<file path="src/rtl/bus_serial_rx.sv">
// Target-side serial bus receiver: deserializes request frames into one OCP-style
// bus command, then serializes the slave response. Optional timeout: BUS_SERIAL_RX_TIMEOUT_EN.
module bus_serial_rx #(
  parameter int SERIAL_WIDTH   = 4,
  parameter int ADDR_WIDTH     = 32,
  parameter int DATA_WIDTH     = 32,
  parameter int TIMEOUT_CYCLES = 256
) (
  input  logic                      clk,
  input  logic                      reset,
  input  logic                      ser_req_valid,
  input  logic [SERIAL_WIDTH-1:0]   ser_req_data,
  output logic                      ser_req_ready,
  output logic                      ser_resp_valid,
  output logic [SERIAL_WIDTH-1:0]   ser_resp_data,
  input  logic                      ser_resp_ready,
  output logic [2:0]                MCmd,
  output logic [ADDR_WIDTH-1:0]     MAddr,
  output logic [DATA_WIDTH-1:0]     MData,
  output logic [DATA_WIDTH/8-1:0]   MByteEn,
  input  logic                      SCmdAccept,
  input  logic [1:0]                SResp,
  input  logic [DATA_WIDTH-1:0]     SData
);

  localparam int BE_W = DATA_WIDTH / 8;
  localparam int AB   = ADDR_WIDTH / SERIAL_WIDTH;
  localparam int BB   = (BE_W + SERIAL_WIDTH - 1) / SERIAL_WIDTH;
  localparam int DB   = DATA_WIDTH / SERIAL_WIDTH;
  localparam int BSW  = BB * SERIAL_WIDTH;
  localparam int MAXB = (AB > BB) ? ((AB > DB) ? AB : DB) : ((BB > DB) ? BB : DB);
  localparam int CW   = $clog2(MAXB + 1);

  typedef enum logic [2:0] {
    S_IDLE, S_ADDR, S_BE, S_DATA, S_ISSUE, S_WAIT, S_RESP
  } state_t;

  state_t state_reg, state_next;
  logic [CW-1:0] cnt_reg, cnt_next;
  logic [1:0] cmd_reg;
  logic [ADDR_WIDTH-1:0] addr_sh_reg, maddr_reg;
  logic [BSW-1:0] be_sh_reg;
  logic [BE_W-1:0] mbe_reg;
  logic [DATA_WIDTH-1:0] data_sh_reg, mdata_reg, rdata_reg;
  logic [1:0] rcode_reg;
  logic rhas_data_reg;

  logic req_fire, resp_fire, resp_last;
  logic load_bus, capture, timeout_fire, timeout_hit;

  // Each field is shifted in from the top so the first (LSB) beat ends up at bit 0.
  logic [ADDR_WIDTH+SERIAL_WIDTH-1:0] addr_cat;
  logic [BSW+SERIAL_WIDTH-1:0] be_cat;
  logic [DATA_WIDTH+SERIAL_WIDTH-1:0] data_cat;
  logic [ADDR_WIDTH-1:0] addr_shifted;
  logic [BSW-1:0] be_shifted;
  logic [DATA_WIDTH-1:0] data_shifted;

  assign addr_cat     = {ser_req_data, addr_sh_reg};
  assign be_cat       = {ser_req_data, be_sh_reg};
  assign data_cat     = {ser_req_data, data_sh_reg};
  assign addr_shifted = addr_cat[ADDR_WIDTH+SERIAL_WIDTH-1:SERIAL_WIDTH];
  assign be_shifted   = be_cat[BSW+SERIAL_WIDTH-1:SERIAL_WIDTH];
  assign data_shifted = data_cat[DATA_WIDTH+SERIAL_WIDTH-1:SERIAL_WIDTH];

  assign ser_req_ready  = !reset && (state_reg == S_IDLE || state_reg == S_ADDR ||
                                     state_reg == S_BE   || state_reg == S_DATA);
  assign ser_resp_valid = (state_reg == S_RESP);
  assign req_fire       = ser_req_valid && ser_req_ready;
  assign resp_fire      = ser_resp_valid && ser_resp_ready;
  assign resp_last      = rhas_data_reg ? (cnt_reg == CW'(DB)) : (cnt_reg == '0);

  // Beat 0 of the response is the header; data beats are drained from rdata_reg's LSBs.
  assign ser_resp_data = (state_reg != S_RESP) ? '0 :
                         (cnt_reg == '0) ? SERIAL_WIDTH'(rcode_reg) :
                         rdata_reg[SERIAL_WIDTH-1:0];

  assign MCmd    = (state_reg == S_ISSUE) ? {1'b0, cmd_reg} : 3'd0;
  assign MAddr   = maddr_reg;
  assign MData   = mdata_reg;
  assign MByteEn = mbe_reg;

`ifdef BUS_SERIAL_RX_TIMEOUT_EN
  localparam int TW = $clog2(TIMEOUT_CYCLES + 1);
  logic [TW-1:0] tcnt_reg;

  always_ff @(posedge clk or posedge reset) begin
    if (reset) begin
      tcnt_reg <= '0;
    end else if ((state_reg == S_ISSUE || state_reg == S_WAIT) && state_next == state_reg) begin
      tcnt_reg <= tcnt_reg + TW'(1);
    end else begin
      tcnt_reg <= '0;
    end
  end

  assign timeout_hit = (tcnt_reg == TW'(TIMEOUT_CYCLES - 1));
`else
  localparam int unused_timeout = TIMEOUT_CYCLES;
  assign timeout_hit = 1'b0;
`endif

  always_ff @(posedge clk or posedge reset) begin
    if (reset) begin
      state_reg <= S_IDLE;
      cnt_reg   <= '0;
    end else begin
      state_reg <= state_next;
      cnt_reg   <= cnt_next;
    end
  end

  always_comb begin
    state_next   = state_reg;
    cnt_next     = cnt_reg;
    load_bus     = 1'b0;
    capture      = 1'b0;
    timeout_fire = 1'b0;
    case (state_reg)
      S_IDLE: begin
        if (req_fire && (ser_req_data[1:0] == 2'd1 || ser_req_data[1:0] == 2'd2)) begin
          state_next = S_ADDR;
          cnt_next   = '0;
        end
      end
      S_ADDR: begin
        if (req_fire) begin
          if (cnt_reg == CW'(AB - 1)) begin
            state_next = S_BE;
            cnt_next   = '0;
          end else begin
            cnt_next = cnt_reg + CW'(1);
          end
        end
      end
      S_BE: begin
        if (req_fire) begin
          if (cnt_reg == CW'(BB - 1)) begin
            cnt_next = '0;
            if (cmd_reg == 2'd1) begin
              state_next = S_DATA;
            end else begin
              state_next = S_ISSUE;
              load_bus   = 1'b1;
            end
          end else begin
            cnt_next = cnt_reg + CW'(1);
          end
        end
      end
      S_DATA: begin
        if (req_fire) begin
          if (cnt_reg == CW'(DB - 1)) begin
            state_next = S_ISSUE;
            cnt_next   = '0;
            load_bus   = 1'b1;
          end else begin
            cnt_next = cnt_reg + CW'(1);
          end
        end
      end
      S_ISSUE: begin
        if (SCmdAccept) begin
          if (SResp != 2'd0) begin
            capture    = 1'b1;
            state_next = S_RESP;
          end else begin
            state_next = S_WAIT;
          end
        end else if (timeout_hit) begin
          timeout_fire = 1'b1;
          state_next   = S_RESP;
        end
      end
      S_WAIT: begin
        if (SResp != 2'd0) begin
          capture    = 1'b1;
          state_next = S_RESP;
        end else if (timeout_hit) begin
          timeout_fire = 1'b1;
          state_next   = S_RESP;
        end
      end
      S_RESP: begin
        if (resp_fire) begin
          if (resp_last) begin
            state_next = S_IDLE;
            cnt_next   = '0;
          end else begin
            cnt_next = cnt_reg + CW'(1);
          end
        end
      end
      default: begin
        state_next = S_IDLE;
        cnt_next   = '0;
      end
    endcase
  end

  always_ff @(posedge clk or posedge reset) begin
    if (reset) begin
      cmd_reg       <= 2'd0;
      addr_sh_reg   <= '0;
      be_sh_reg     <= '0;
      data_sh_reg   <= '0;
      maddr_reg     <= '0;
      mdata_reg     <= '0;
      mbe_reg       <= '0;
      rdata_reg     <= '0;
      rcode_reg     <= 2'd0;
      rhas_data_reg <= 1'b0;
    end else begin
      if (state_reg == S_IDLE && state_next == S_ADDR) begin
        cmd_reg <= ser_req_data[1:0];
      end
      if (req_fire) begin
        case (state_reg)
          S_ADDR:  addr_sh_reg <= addr_shifted;
          S_BE:    be_sh_reg   <= be_shifted;
          S_DATA:  data_sh_reg <= data_shifted;
          default: ;
        endcase
      end
      // The last request beat lands in the same cycle the bus registers load.
      if (load_bus) begin
        maddr_reg <= addr_sh_reg;
        mbe_reg   <= (state_reg == S_BE) ? be_shifted[BE_W-1:0] : be_sh_reg[BE_W-1:0];
        if (cmd_reg == 2'd1) begin
          mdata_reg <= data_shifted;
        end
      end
      if (capture) begin
        rcode_reg     <= SResp;
        rdata_reg     <= SData;
        rhas_data_reg <= (cmd_reg == 2'd2) && (SResp == 2'd1);
      end else if (timeout_fire) begin
        rcode_reg     <= 2'd3;
        rhas_data_reg <= 1'b0;
      end else if (resp_fire && cnt_reg != '0) begin
        rdata_reg <= rdata_reg >> SERIAL_WIDTH;
      end
    end
  end

endmodule
</file>
<file path="config.mk">
export PLATFORM = asap7
export DESIGN_NAME = bus_serial_rx
export DESIGN_NICKNAME = d
export VERILOG_FILES = /design/src/rtl/bus_serial_rx.sv
export SDC_FILE = /design/constraint.sdc
export NUM_CORES = 1
export LEC_CHECK = 0
export BUFFER_PORTS_ARGS = -buffer_cell BUFx4_ASAP7_75t_R
export CORE_MARGIN = 1.5
export CORE_UTILIZATION = 40
export CORNER = WC
export DETAILED_ROUTE_END_ITERATION = 12
export PLACE_DENSITY_LB_ADDON = 0.2
export SYNTH_ARGS = -nofsm -noshare
export SYNTH_HDL_FRONTEND = slang
export SYNTH_SLANG_ARGS = --single-unit
</file>
<file path="constraint.sdc">
# times in ps, capacitances in fF
create_clock -name clk -period 3200 [get_ports clk]
set_input_delay 960 -clock clk [delete_from_list [all_inputs] [get_ports clk]]
set_output_delay 960 -clock clk [all_outputs]
set_load 10 [all_outputs]
</file>
<file path="asap7_excerpts/config.mk">
# From asap7/config.mk (excerpt)
# A value set with ?= is a default, which the design's own settings replace.
export DONT_USE_CELLS          = *x1p*_ASAP7* *xp*_ASAP7*
export DONT_USE_CELLS          += SDF* ICG*
export PLACE_DENSITY ?= 0.60
export MIN_ROUTING_LAYER       ?= M2
export MIN_CLK_ROUTING_LAYER   ?= M4
export MAX_ROUTING_LAYER       ?= M7
</file>
<file path="asap7_excerpts/tech.lef">
# From asap7/lef/asap7_tech_1x_201209.lef (excerpt)
LAYER M2
  TYPE ROUTING ;
  DIRECTION HORIZONTAL ;
  WIDTH 0.018 ;
  PITCH 0.045 0.036 ;
END M2
LAYER M3
  TYPE ROUTING ;
  DIRECTION VERTICAL ;
  PITCH 0.036 ;
  WIDTH 0.018 ;
END M3
LAYER M4
  TYPE ROUTING ;
  DIRECTION HORIZONTAL ;
  PITCH 0.048 ;
  WIDTH 0.024 ;
END M4
LAYER M5
  TYPE ROUTING ;
  DIRECTION VERTICAL ;
  PITCH 0.048 ;
  WIDTH 0.024 ;
END M5
LAYER M6
  TYPE ROUTING ;
  DIRECTION HORIZONTAL ;
  PITCH 0.064 ;
  WIDTH 0.032 ;
END M6
LAYER M7
  TYPE ROUTING ;
  DIRECTION VERTICAL ;
  PITCH 0.064 ;
  WIDTH 0.032 ;
  TYPE ROUTING ;
  DIRECTION VERTICAL ;
END M7
# From asap7/lef/asap7sc7p5t_28_R_1x_220121a.lef (excerpt)
SITE asap7sc7p5t
  CLASS CORE ;
  SIZE 0.054 BY 0.270 ;
END asap7sc7p5t
</file>
<file path="asap7_excerpts/setRC.tcl">
# From asap7/setRC.tcl (excerpt)
# kohm/um and fF/um, for estimates until the routed wires are extracted.
set_layer_rc -layer M2 -resistance 4.62311E-02 -capacitance 1.84542E-01
set_layer_rc -layer M3 -resistance 3.63251E-02 -capacitance 1.53955E-01
set_layer_rc -layer M4 -resistance 2.03083E-02 -capacitance 1.89434E-01
set_layer_rc -layer M5 -resistance 1.93005E-02 -capacitance 1.71593E-01
set_layer_rc -layer M6 -resistance 1.18619E-02 -capacitance 1.76146E-01
set_layer_rc -layer M7 -resistance 1.25311E-02 -capacitance 1.47030E-01
set_wire_rc -signal -resistance 3.23151E-02 -capacitance 1.73323E-01
set_wire_rc -clock -resistance 5.13971E-02 -capacitance 1.44549E-01
</file>
<file path="asap7_excerpts/cells.lib">
/* An excerpt, not the whole library; the values are those that the flow read. It holds, for a
   selection of cell families, the type with the most total area after synthesis of run 1. Some
   cells of the worst setup path after layout of run 1 are included. Delay tables are given for some
   arcs of that path, cut to the rows and columns near its slews and loads. Units and nominal
   conditions, the same in each file, are given once. Everything else is left out. */
/* asap7/lib/NLDM/asap7sc7p5t_AO_RVT_SS_nldm_211120.lib.gz */
library (asap7sc7p5t_AO_RVT_SS_nldm_211120) {
  delay_model : table_lookup;
  capacitive_load_unit (1,ff);
  leakage_power_unit : "1pW";
  time_unit : "1ps";
  voltage_unit : "1V";
  nom_temperature : 100;
  nom_voltage : 0.63;
  operating_conditions (PVT_0P63V_100C) {
    process : 1;
    temperature : 100;
    voltage : 0.63;
  }
  cell (AOI21x1_ASAP7_75t_R) {
    area : 0.11664;
    leakage_power () {
      value : 1808.77;
    }
    pin (Y) {
      direction : output;
      function : "(!A1 * !B) + (!A2 * !B)";
    }
    pin (A1) {
      direction : input;
      capacitance : 1.02945;
    }
    pin (A2) {
      direction : input;
      capacitance : 0.885352;
    }
    pin (B) {
      direction : input;
      capacitance : 1.06635;
    }
  }
}
/* asap7/lib/NLDM/asap7sc7p5t_INVBUF_RVT_SS_nldm_220122.lib.gz */
library (asap7sc7p5t_INVBUF_RVT_SS_nldm_211120) {
  lu_table_template (delay_template_7x7_x1) {
    variable_1 : input_net_transition;
    variable_2 : total_output_net_capacitance;
  }
  cell (BUFx4_ASAP7_75t_R) {
    area : 0.10206;
    pin (Y) {
      direction : output;
      function : "A";
      timing () {
        related_pin : "A";
        timing_sense : positive_unate;
        timing_type : combinational;
        cell_rise (delay_template_7x7_x1) {
          index_1 ("10, 20");
          index_2 ("5.76, 11.52");
          values ( \
            "41.2353, 51.5408", \
            "44.8562, 55.1494" \
          );
        }
        cell_fall (delay_template_7x7_x1) {
          index_1 ("5, 10");
          index_2 ("2.88, 5.76");
          values ( \
            "39.754, 45.3062", \
            "41.3493, 46.899" \
          );
        }
      }
    }
    pin (A) {
      direction : input;
      capacitance : 0.511385;
    }
  }
  cell (INVx6_ASAP7_75t_R) {
    area : 0.11664;
    pin (Y) {
      direction : output;
      function : "!A";
      timing () {
        related_pin : "A";
        timing_sense : negative_unate;
        timing_type : combinational;
        cell_rise (delay_template_7x7_x1) {
          index_1 ("10, 20, 40, 80");
          index_2 ("23.04, 46.08, 92.16");
          values ( \
            "31.5107, 56.3457, 105.836", \
            "35.1772, 60.0398, 109.551", \
            "42.7221, 67.4608, 117.023", \
            "57.0058, 82.5878, 131.369" \
          );
        }
      }
    }
    pin (A) {
      direction : input;
      capacitance : 3.23191;
    }
  }
}
/* asap7/lib/NLDM/asap7sc7p5t_OA_RVT_SS_nldm_211120.lib.gz */
library (asap7sc7p5t_OA_RVT_SS_nldm_211120) {
  cell (OA21x2_ASAP7_75t_R) {
    area : 0.10206;
    leakage_power () {
      value : 2495.68;
    }
    pin (Y) {
      direction : output;
      function : "(A1 * B) + (A2 * B)";
    }
    pin (A1) {
      direction : input;
      capacitance : 0.513005;
    }
    pin (A2) {
      direction : input;
      capacitance : 0.542924;
    }
    pin (B) {
      direction : input;
      capacitance : 0.531608;
    }
  }
}
/* asap7/lib/NLDM/asap7sc7p5t_SEQ_RVT_SS_nldm_220123.lib */
library (asap7sc7p5t_SEQ_RVT_SS_nldm_220123) {
  cell (DFFASRHQNx1_ASAP7_75t_R) {
    area : 0.37908;
    leakage_power () {
      value : 4004.39;
    }
    pin (QN) {
      direction : output;
      function : "IQN";
    }
    pin (CLK) {
      direction : input;
      capacitance : 0.433982;
    }
    pin (D) {
      direction : input;
      capacitance : 0.527811;
    }
    pin (RESETN) {
      direction : input;
      capacitance : 0.704025;
    }
    pin (SETN) {
      direction : input;
      capacitance : 1.02641;
    }
    ff (IQN,IQNN) {
      clear : "!SETN";
      clocked_on : "CLK";
      next_state : "!D";
      preset : "!RESETN";
    }
  }
}
/* asap7/lib/NLDM/asap7sc7p5t_SIMPLE_RVT_SS_nldm_211120.lib.gz */
library (asap7sc7p5t_SIMPLE_RVT_SS_nldm_211120) {
  lu_table_template (delay_template_7x7_x1) {
    variable_1 : input_net_transition;
    variable_2 : total_output_net_capacitance;
  }
  cell (AND2x2_ASAP7_75t_R) {
    area : 0.08748;
    pin (Y) {
      direction : output;
      function : "(A * B)";
      timing () {
        related_pin : "B";
        timing_sense : positive_unate;
        timing_type : combinational;
        cell_rise (delay_template_7x7_x1) {
          index_1 ("80, 160, 320");
          index_2 ("1.44, 2.88");
          values ( \
            "48.3686, 54.1786", \
            "61.0362, 67.081", \
            "77.367, 84.0879" \
          );
        }
      }
    }
    pin (A) {
      direction : input;
      capacitance : 0.447496;
    }
    pin (B) {
      direction : input;
      capacitance : 0.490388;
    }
  }
  cell (NAND2x1_ASAP7_75t_R) {
    area : 0.08748;
    leakage_power () {
      value : 1019.9;
    }
    pin (Y) {
      direction : output;
      function : "(!A) + (!B)";
    }
    pin (A) {
      direction : input;
      capacitance : 0.924899;
    }
    pin (B) {
      direction : input;
      capacitance : 0.924444;
    }
  }
}
</file>
* Use of the excerpt's cells after synthesis of run 1
Cells by type:
- DFFASRHQNx1 | count 176, area of all instances 66.718 um^2
- OA21x2 | count 86, area of all instances 8.777 um^2
- NAND2x1 | count 100, area of all instances 8.748 um^2
- AOI21x1 | count 53, area of all instances 6.182 um^2
- AND2x2 | count 32, area of all instances 2.799 um^2
- types not in the excerpt (28) | count 323, area of all instances 26.186 um^2
- total | count 770, area of all instances 119.410 um^2

* Cell delays on the worst setup path of the routed design of run 1
Extracted parasitics: loads include the wires, and delays are computed at the effective capacitance, not at the whole load.
Start of the path: kind input port to output port, arrival at the input port 960.0 ps
Arc by arc:
- BUFx4 | arc A -> Y, transitions fall -> fall, input wire delay 0.1 ps, input slew 0.2 ps, fanout 4, output load 5.52 fF, arc delay 43.1 ps
- INVx6 | arc A -> Y, transitions fall -> rise, input wire delay 0.3 ps, input slew 27.4 ps, fanout 75, output load 64.10 fF, arc delay 69.4 ps
- AND2x2 | arc B -> Y, transitions rise -> rise, input wire delay 5.8 ps, input slew 176.6 ps, fanout 1, output load 0.66 fF, arc delay 59.4 ps
- BUFx4 | arc A -> Y, transitions rise -> rise, input wire delay 0.0 ps, input slew 19.4 ps, fanout 1, output load 10.26 fF, arc delay 52.0 ps
End of the path: arrival time 1191.6 ps, required time 2240.0 ps, path slack 1048.4 ps

==> results of run 1 <==
worst paths after layout:
kind | start | end | cells past startpoint
worst max-delay path | reset | ser_req_ready | 4
worst min-delay path | data_sh_reg[7] | data_sh_reg[7] | 1
worst max register to register | state_reg[0] | rdata_reg[11] | 5
worst min register to register | data_sh_reg[7] | data_sh_reg[7] | 1
max in group asynchronous | reset | addr_sh_reg[13] | 3
min in group asynchronous | reset | state_reg[0] | 2
cells in the mapped netlist (all sizes together), types with 2 or more instances:
cell,n,area [um^2]
OAI21,4,0.4666
BUF,49,4.359
XNOR2,2,0.3208
INV,115,5.059
AND3,33,2.887
AO21,23,2.012
OR4,2,0.2041
AND2,32,2.799
DFFASRHQN,176,66.72
AO221,22,3.499
AOI21,53,6.182
OR5,2,0.2479
NOR2,25,2.187
AND4,8,0.8602
OR2,3,0.2624
OA21,86,8.777
OR3,11,0.9623
NAND2,100,8.748
OA211,16,1.866
area by class of cell:
cell class | instances | area, um^2
clock buffers | 20 | 3.820
clock inverters | 12 | 1.648
fillers | 1583 | 148.3
inverters | 115 | 5.118
multi-input cells | 428 | 43.19
flip-flops and latches | 176 | 66.72
well taps | 126 | 3.674
tie cells | 177 | 7.742
repair buffers | 127 | 12.77
power by group through the flow:
stage               logic [mW]  clock network, mW  registers (mW)
global placement        0.0592                  0          0.0788
floorplan               0.0515                  0          0.0767
finish                  0.0593             0.0417          0.0778
global route            0.0624             0.0439          0.0789
detailed placement      0.0596                  0          0.0788
CTS                     0.0597             0.0424          0.0779
routing by layer:
layer	GRT usage, %	vias to the layer above	part of all wire, %
M7	0	-	0
M2	16.53	4276	43
M1	-	2869	-
M6	0	0	0.044
M3	12.48	346	45
M5	1.811	2	3.1
M4	2.717	80	8.6
metrics by stage:
step                      hold slack, ps  setup WS, ps
after detailed placement           87.95          1043
after global placement             87.36          1044
after CTS                          87.67          1042
after floorplan                    84.15         705.5
after global routing               89.42          1037
final                              86.87          1048
kinds of logic after synthesis:
family,Yosys count
other,2
AO/OA/AOI/OAI,209
AND/OR/NAND/NOR,217
buffers and inverters,164
XOR/XNOR,2
flip-flops,176
==> impl_summary.md, run 1 <==
Run
The tool flagged a number of max-cap violations equal to 0.

Timing
The maximum frequency from static timing analysis is 464.8 MHz. In the final timing run, aggregate negative setup slack is 0 ps. The final clock skew is 9.034 ps. The worst path needs 2152 ps of the cycle, external delays included. The worst pin sits at a relative slew slack of 12.45%. The number of max-slew violations in the final report is 0. Setup repair after global routing left no endpoint under its margin. At the pin with the least slew margin, the transition time is 280.2 ps. Setup violations remaining at the end of the flow were counted as 0. The count of final hold-check violations is 0.

The final critical path takes up 67.24% of the cycle.

Critical path
The largest individual stage delay along the critical path comes from the cell INVx6_ASAP7_75t_R. The worst setup path is launched from a primary input. On the worst path, the slowest cell contributes a delay of 69 ps. Walking the worst path, the cells encountered are BUFx4 -> INVx6 -> AND2x2 -> BUFx4. For the worst setup path, the data arrival time is 1192 ps. The maximum fanout along the worst path is 75. The sum of buffers and inverters on the critical path is 3. The cell class contributing the biggest share of worst-path delay is buffers and inverters.

The worst setup path is captured at an output pin. The register-to-register setup slack is 2494 ps. The endpoint required time on the critical path is 2240 ps. The worst setup path is of the primary input to output pin kind. The cell repeated most along the worst path is BUFx4_ASAP7_75t_R.

Route
The initial DRC count is 209. Detailed routing placed a total of 1.018 mm of wire on M3. The count of nets left with antenna violations once routing finished came out at 0. The routed length per placed instance is 1.913 um. Detailed routing placed a total of 195 um of wire on M4. The post-detailed-routing wire length is 2.259 mm. The detailed-routing iteration count for the pre-antenna-repair pass is 4.

In the routed layout, each cell is associated on average with a via count of 6.412. The detailed-routing wirelength on M2 is 974 um. The vias after detailed routing is 7,573. The detailed-route DRC error count is 0.

Clock network
The total clock buffers created by CTS is 17. The post-CTS setup repair buffer count is 0. In this run, post-CTS repair resized a total of 0 instances. Counting every sink on the clock net gives 176.

The total of hold buffers inserted after clock tree synthesis is 0. The tree is rooted in a BUFx4_ASAP7_75t_R. The largest buffer count on any clock path is 2. TritonCTS built the clock tree.

The clock-pin slew on the worst setup and hold paths is 26 ps. The H-tree was split into 4 levels. For the worst-skew pair, the clock arrives at the later sink with an insertion delay of 128 ps.

Outcome
The run finished with clean final reports.

Floorplan
The count of standard-cell rows is 63. The core footprint is 293.0 um^2. The die width is 20.28 um. 120 I/O pins were placed. The die covers 411.2 um^2. The die span in y is 20.28 um. Once the floorplan was initialized, standard cells occupied 40.75% of the core.

Logic synthesis
The number of distinct library cells after synthesis is 33. The synthesized netlist devotes 19.72% of its cell area to compound gates. The synthesized design contains 176 register bits. The async set-reset flop share out of synthesis is 100.0%. The total number of yosys warnings is 1.

The synthesized instance count is 770. The average size of a mapped cell is 0.1551 um^2. The largest family of logic cells by synthesized area is compound AO/OA/AOI/OAI gates. The post-synthesis share of cell area spent on xor and xnor gates is 0.2686%. Sequential elements use 55.87% of the synthesized area.

After Yosys synthesis, full adders, half adders and majority gates account for 0% of the synthesized area. The synthesized-area fraction occupied by and/or/nand/nor cells is 16.18%. The main flop type after synthesis is DFFASRHQNx1_ASAP7_75t_R. The synthesized area is 119.4 um^2.

Global route
The wire length of the first global-routing pass is 3.606 mm. The via count of the first global-routing pass was 6,992. Summed over all layers, the global routing overflow is 0. Entering global routing, the biggest net connects 79 pins.

Global routing used 6.791% of the available tracks across all layers.

Final layout
Cells fill 49.38% of the core in the end. The post-route standard cell area excluding fillers is 144.7 um^2. Once layout is complete, the cells apart from fillers number 1,181. The post-route netlist has 30.81% of its cells at a drive strength greater than 1. The library cells used most frequently in the layout, excluding fill and tap cells, are DFFASRHQNx1_ASAP7_75t_R (176), TIEHIx1_ASAP7_75t_R (176), BUFx4_ASAP7_75t_R (119). From synthesis to final layout, the design area changed by 21.16%. The number of nets in the layout is 1,085.

The count of inserted antenna diode cells is 0.

Power
The net switching fraction of the power is 36.60%. The areal power density over the cells is 1236 nW/um^2. The share of total power in the clock network is 23.3%. The maximum VDD drop is 0.3706 mV.

The internal power of the cells totals 0.1118 mW. Combinational logic is responsible for 33.2% of the overall power. The total leakage power is 1596 nW.

The switching power of the nets is 0.06547 mW. The proportion of power drawn by flip-flops and latches is 43.5%. The design draws 0.1789 mW.

Hold path
The tightest min-delay check is of the flop to flop type.

Place
The number of placed instances with taps included is 1,149. After detailed placement, the total cell area comes to 139.2 um^2. The count of port buffers added during placement is 118. The HPWL after detailed placement is 1.554 mm. The final weighted congestion in routability-driven placement is 0.5334.
Note: power is estimated with default switching activity, not from simulation.
==> run 2: changes to the inputs <==
Clock period 3200 ps to 1760 ps, I/O delays scaled along.
==> run 2 against run 1 <==
  * Via count grew 0.30%
  * First-iteration DRC count increased by 8.1%
  * Sequential share of layout area grew 0.13 points
  * Highest routed layer is now M5
  * Power is 81% higher
  * Combinational power rose by 80%
  * Clock power rose by 82%
==> impl_summary.md, run 2 (synthesis gave the netlist of run 1 again) <==
Place
Once detailed placement completed, the half-perimeter wirelength came to 1.561 mm. The worst setup timing slack at the placement stage is 461.1 ps. The number of placed instances with taps included is 1,149. The count of port buffers added during placement is 118. The placed instances occupy a cell area of 139.2 um^2. The final weighted congestion in routability-driven placement is 0.5351.

Clock network
Buffers added to address setup during post-CTS repair amount to 0. The tree built by TritonCTS fans out to 176 sinks. The CTS tree is built.

The clock tree synthesis step divided the H-tree into 4 levels. The total of hold buffers inserted after clock tree synthesis is 0. The largest buffer count on any clock path is 2. TritonCTS created 17 clock buffers. In this run, post-CTS repair resized a total of 0 instances.

After clock tree synthesis, the clock-pin slew on the worst setup and hold paths is 27 ps. The later-pin clock latency in the skew report is 127 ps. The root buffer cell is BUFx4_ASAP7_75t_R.

Final layout
Compared with the post-synthesis result, the final layout area differs by 20.83%. After routing the design area is 144.3 um^2. The number of nets in the layout is 1,085. The top cell types in the final layout, fill and taps aside, are DFFASRHQNx1_ASAP7_75t_R (176), TIEHIx1_ASAP7_75t_R (176), BUFx4_ASAP7_75t_R (119). The fraction of layout instances using a drive strength above 1 is 30.81%. For this run, the number of standard cells in the final layout without fillers is 1,181. Once layout is complete, the utilization of the core stands at 49.24%. 0 antenna diodes ended up in the layout.

Global route
Across every metal layer, demand over resource in global routing totals 6.800%. The wire length of the first global-routing pass is 3.654 mm. The via count of the first global-routing pass came to 6,908. The total overflow left after global routing is 0. Entering global routing, the biggest net connects 79 pins.

Floorplan
120 I/O pins were placed. The count of standard-cell rows is 63. The initial cell density of the core is 40.75%.

The die covers 411.2 um^2. The die is 20.28 um tall. In this run the standard cell core region covers 293.0 um^2. The die is 20.28 um wide.

Route
The detailed-route DRC error count is 0. The vias after detailed routing is 7,596. In the detailed route, the total length drawn on M3 is 1.010 mm. The first routing iteration left 226 violations. Wires add up to 2.250 mm. The number of vias per cell after detailed routing is 6.432.

The final antenna-violating net count is 0. The M4 wirelength from detailed routing is 205 um. The detailed router put a total of 960 um of wire on M2.

The first detailed-routing pass took 4 iterations. Dividing the detail-routed wire length by the instance count gives 1.905 um.

Timing
In the final timing run, aggregate negative setup slack is 0 ps. The clock period could shrink to 1280 ps. The count of final hold-check violations is 0. The worst path uses 72.71% of the clock period. The maximum frequency from static timing analysis is 781.5 MHz. Final hold analysis gives a worst-case slack of 86.22 ps.

The final clock skew is 9.875 ps. The worst path meets setup with 480.4 ps of slack. Measured against its own limit, the worst slew margin works out to 20.08%. The number of max-slew violations in the final report is 0. At the pin with the least slew margin, the transition time is 255.7 ps. Setup repair after global routing left no endpoint under its margin.

Setup violations remaining at the end of the flow were counted as 0.

Critical path
The slowest stage of the critical path is the INVx6_ASAP7_75t_R cell. The cell class contributing the biggest share of worst-path delay is buffers and inverters. STA puts the critical path data arrival time at 752 ps. Across all register-to-register paths, the minimum setup slack is 1056 ps. The worst reg2reg path endpoint is MData[5]. The sum of buffers and inverters on the critical path is 3. For this run, the slowest stage of the critical path takes 63 ps. The critical path goes through BUFx4 -> INVx6 -> AND2x2 -> BUFx4. The cell repeated most along the worst path is BUFx4_ASAP7_75t_R. The maximum fanout along the worst path is 78.

The endpoint required time on the critical path is 1232 ps. The launching element type of the critical path is a primary input. The type of the worst setup path is primary input to output pin. The worst register-to-register path begins at state_reg[0]. STA classifies the critical path endpoint as an output pin. The depth of the most critical reg-to-reg path is 5.

Power
Across the VDD grid, the largest voltage drop is 0.6716 mV. Summed over all nets, the switching power comes to 0.1186 mW. The overall power consumption is 0.3237 mW. The internal power of the cells totals 0.2035 mW. In this run switching power makes up 36.63% of total power. Power spread over the standard cell area amounts to 2243 nW/um^2. The analysis attributes to cell leakage a power of 1597 nW. The share of total power in the clock network is 23.4%. The proportion of power drawn by flip-flops and latches is 43.6%. The fraction of power consumed by combinational cells is 33.0%.

Hold path
Along the worst hold path, the cell count comes to 1. The endpoint of the worst hold path is addr_sh_reg[0]. The worst hold path class is flop to flop. The worst hold path begins at addr_sh_reg[0].

Run
The number of max-cap violations is 0.

Outcome
The flow ran to the end, and the final reports show no timing, DRC or antenna violations.
## run 2: worst register-to-register path: cells and delay by family, from the launching register on
family          cells  stage delay (ps)
buf+inv             2              243
flops               1              135
simple gates        2              213
compound gates      1               78
## run 2: how the worst max path moves through the flow
stage,slack [ps],from,depth (start not counted),end
after CTS,460,reset,4,ser_req_ready
after detailed placement,461,reset,4,ser_req_ready
after global routing,457,reset,4,ser_req_ready
final,480,reset,4,ser_req_ready
after floorplan,130,reset,2,ser_req_ready
after global placement,464,reset,4,ser_req_ready
## run 2: power by group through the flow
stage	sequential (mW)	clock [mW]	combinational, mW
after floorplan	0.139	0	0.0930
after global placement	0.143	0	0.107
after detailed placement	0.143	0	0.107
after CTS	0.141	0.0773	0.107
after global routing	0.143	0.0800	0.112
final	0.141	0.0758	0.107
## run 2: layer usage
metal / vias to the layer above / share of wire, % / track usage [%]
M1: 2869 / - / -
M2: 4276 / 43 / 17.19
M3: 375 / 45 / 11.95
M4: 76 / 9.1 / 2.660
M5: 0 / 3.2 / 1.920
M6: 0 / 0 / 0
M7: - / 0 / 0
## run 2: layout make-up
type                       instances  area, um^2
tap                              126       3.674
multi-input combinational        428       43.19
sequential                       176       66.72
tie                              177       7.742
inverter                         115       5.118
clock buffer                      20       3.849
clock inverter                    12       1.225
timing repair buffer             127       12.77
fill                            1498       148.7
==> run 3: changes to the inputs <==
Clock period 1760 ps to 1155 ps, I/O delays scaled along.
==> run 3 against run 2 <==
  * Cell count is essentially flat
  * Power grew 53%
  * Non-clock buffer count grew 1
  * Critical path type is now flop to output pin
  * First-iteration DRC count shrank 12%
  * Count of clock-buffer cells in the layout grew 2
  * Clock power grew 53%
  * Setup slack lost 280 ps
  * Via count grew 1.1%
  * Worst hold slack lost 0.16 ps
  * Largest power group unchanged
  * Clock skew shrank 1.5 ps
  * Register-to-register slack lost 550 ps
==> impl_summary.md, run 3 (synthesis gave the netlist of run 1 again) <==
Floorplan
The die is 20.28 um tall. The die covers 411.2 um^2. The die width is 20.28 um. Once the floorplan was initialized, standard cells occupied 40.75% of the core.

Row generation in the floorplan step produced 63 rows. The core region is 293.0 um^2. The number of primary I/O pins is 120.

Clock network
CTS saw 176 sinks. The post-CTS setup repair buffer count is 0. At the later pin of the worst-skew pair, clock insertion delay measures 127 ps. The number of clock buffers added by TritonCTS is 17. The largest buffer count on any clock path is 2. The tree is rooted in a BUFx4_ASAP7_75t_R. The number of resized instances in the post-cts repair step is 0. TritonCTS built the clock tree. The total of hold buffers inserted after clock tree synthesis is 0. The number of H-tree levels is 4. After clock tree synthesis, the clock-pin slew on the worst setup and hold paths is 25 ps.

Outcome
The flow ran to the end, and the final reports show no timing, DRC or antenna violations.

Place
The HPWL after detailed placement is 1.577 mm. In this run the cell area measured after placement is 139.4 um^2. Routability-driven placement finished with a final weighted congestion of 0.5200. After detailed placement, the design holds a cell count of 1,150. In this run the tool buffered the top-level ports with 118 buffer cells.

Timing
Across the routed clock network, the largest skew measured is 8.367 ps. The final setup TNS is 0 ps. The maximum frequency from static timing analysis is 1043 MHz.

The number of max-slew violations in the final report is 0. For the finished layout, the period the worst path requires is 959.0 ps. The final worst-path cycle share is 83.03%. At the pin with the least slew margin, the transition time is 301.6 ps. The count of final hold-check violations is 0. The worst pin sits at a relative slew slack of 5.754%.

Setup repair after global routing left no endpoint under its margin. Setup violations remaining at the end of the flow were counted as 0.

Critical path
The critical path starts at state_reg[0]. The end of the critical path is ser_resp_data[1]. The worst setup path is of the flop to output pin kind. The worst reg2reg path endpoint is rdata_reg[25]. The worst endpoint data arrival time is 613 ps. The endpoint required time on the critical path is 809 ps. The launching element type of the critical path is a flop. The reg-to-reg startpoint is state_reg[0].

The type of element capturing the critical path is an output pin. Along the worst path, the maximum fanout reaches 32. The depth of the most critical reg-to-reg path is 6.

The setup check on the worst reg-to-reg path leaves a slack of 505 ps.

Route
The detail route stage leaves a number of antenna-violating nets equal to 0. The detailed-routing iteration count for the pre-antenna-repair pass is 4. For this run, design rule violations remaining after detail routing come to 0. The vias after detailed routing is 7,677. The post-detailed-routing wire length is 2.286 mm. Using the TritonRoute via totals, the vias-per-cell ratio works out to 6.495. The initial DRC count is 198. The routed length per placed instance is 1.934 um.

Power
The fraction of power consumed by combinational cells is 33.0%. Summed over all nets, the switching power comes to 0.1792 mW. In this run switching power makes up 36.26% of total power. In this run the power density over the cells is 3419 nW/um^2. The share of total power in the clock network is 23.5%. VDD sags by at most 1.167 mV. The design internal power is 0.3134 mW. Registers are responsible for 43.6% of the overall power. For this design the static power due to leakage is 1606 nW.

Final layout
The post-route standard cell area excluding fillers is 144.5 um^2. The count of inserted antenna diode cells is 0. For this run, the post-layout net count is 1,086. Cells with a size suffix above 1 make up 30.87% of the layout. In the layout the commonest cells are DFFASRHQNx1_ASAP7_75t_R (176), TIEHIx1_ASAP7_75t_R (176), BUFx4_ASAP7_75t_R (119). After the flow finishes, the layout carries non-filler instances totaling 1,182. The number of filler instances in the final layout is 1,564. Compared with the post-synthesis result, the final layout area differs by 21.05%.

Global route
Global routing used 6.880% of the available tracks. After global routing the overflow that remains totals 0. The via count of the first global-routing pass was 6,980. Entering global routing, the biggest net connects 101 pins.

The first global-routing pass estimated 3.633 mm of wire.

Run
The number of max-cap violations is 0.

Hold path
The path class of the tightest hold or removal check is flop to flop. Along the worst hold path, the cell count comes to 1.
-- run 3: cell count changes in the layout (fill, tap and decap cells not counted) --
cell	change
BUFx8_ASAP7_75t_R	+2
BUFx6f_ASAP7_75t_R	+2
BUFx3_ASAP7_75t_R	-2
INVx6_ASAP7_75t_R	-3
BUFx2_ASAP7_75t_R	+1
INVx3_ASAP7_75t_R	+1
-- run 3: routing by layer --
metal | track usage [%] | routed length (um) | vias up
M1 | - | - | 2871
M2 | 16.28 | 926 | 4351
M3 | 13.00 | 1075 | 381
M4 | 2.462 | 200 | 74
M5 | 2.176 | 83 | 0
M6 | 0 | 0 | 0
M7 | 0 | 0 | -
-- run 3: how the worst min path moves through the flow --
| stage | endpoint | slack (ps) | start |
|---|---|---|---|
| detailed placement | addr_sh_reg[0] | 87 | addr_sh_reg[0] |
| CTS | addr_sh_reg[0] | 87 | addr_sh_reg[0] |
| finish | addr_sh_reg[1] | 86 | addr_sh_reg[1] |
| global placement | addr_sh_reg[1] | 87 | addr_sh_reg[1] |
| floorplan | addr_sh_reg[0] | 84 | addr_sh_reg[0] |
| global route | addr_sh_reg[1] | 90 | addr_sh_reg[1] |
-- run 3: per-stage QoR --
stage	utilization, %	setup slack [ps]	hold WS, ps	total power, mW
2_1_floorplan	-	52.24	84.15	0.3527
3_3_place_gp	47.58	261.8	86.91	0.3803
3_5_place_dp	47.58	260.8	87.21	0.3818
4_1_cts	49.33	193.3	87.00	0.4978
5_1_grt	49.33	171.7	90.16	0.5119
6_report	49.33	196.0	86.06	0.4942
-- run 3: layout make-up --
class                   instances  area, um^2  share of cell area, %
flip-flops and latches        176       66.72                  46.16
multi-input cells             428       43.19                  29.88
repair buffers                128       12.96                  8.967
tie cells                     177       7.742                  5.356
inverters                     115       5.147                  3.561
clock buffers                  22       4.199                  2.905
well taps                     126       3.674                  2.542
clock inverters                10      0.9185                 0.6355
-- run 3: worst max-delay path, stage by stage (launching register included) --
cell,delay (ps)
DFFASRHQNx1_ASAP7_75t_R,135
INVx2_ASAP7_75t_R,112
OR3x1_ASAP7_75t_R,72
INVx1_ASAP7_75t_R,41
OA211x2_ASAP7_75t_R,66
BUFx4_ASAP7_75t_R,58
-- run 3: power groups by stage --
stage	Combinational (mW)	Sequential [mW]	Clock, mW
after floorplan	0.141	0.211	0
after global placement	0.162	0.218	0
after detailed placement	0.163	0.218	0
after CTS	0.164	0.216	0.118
after global routing	0.171	0.219	0.122
final	0.163	0.215	0.116
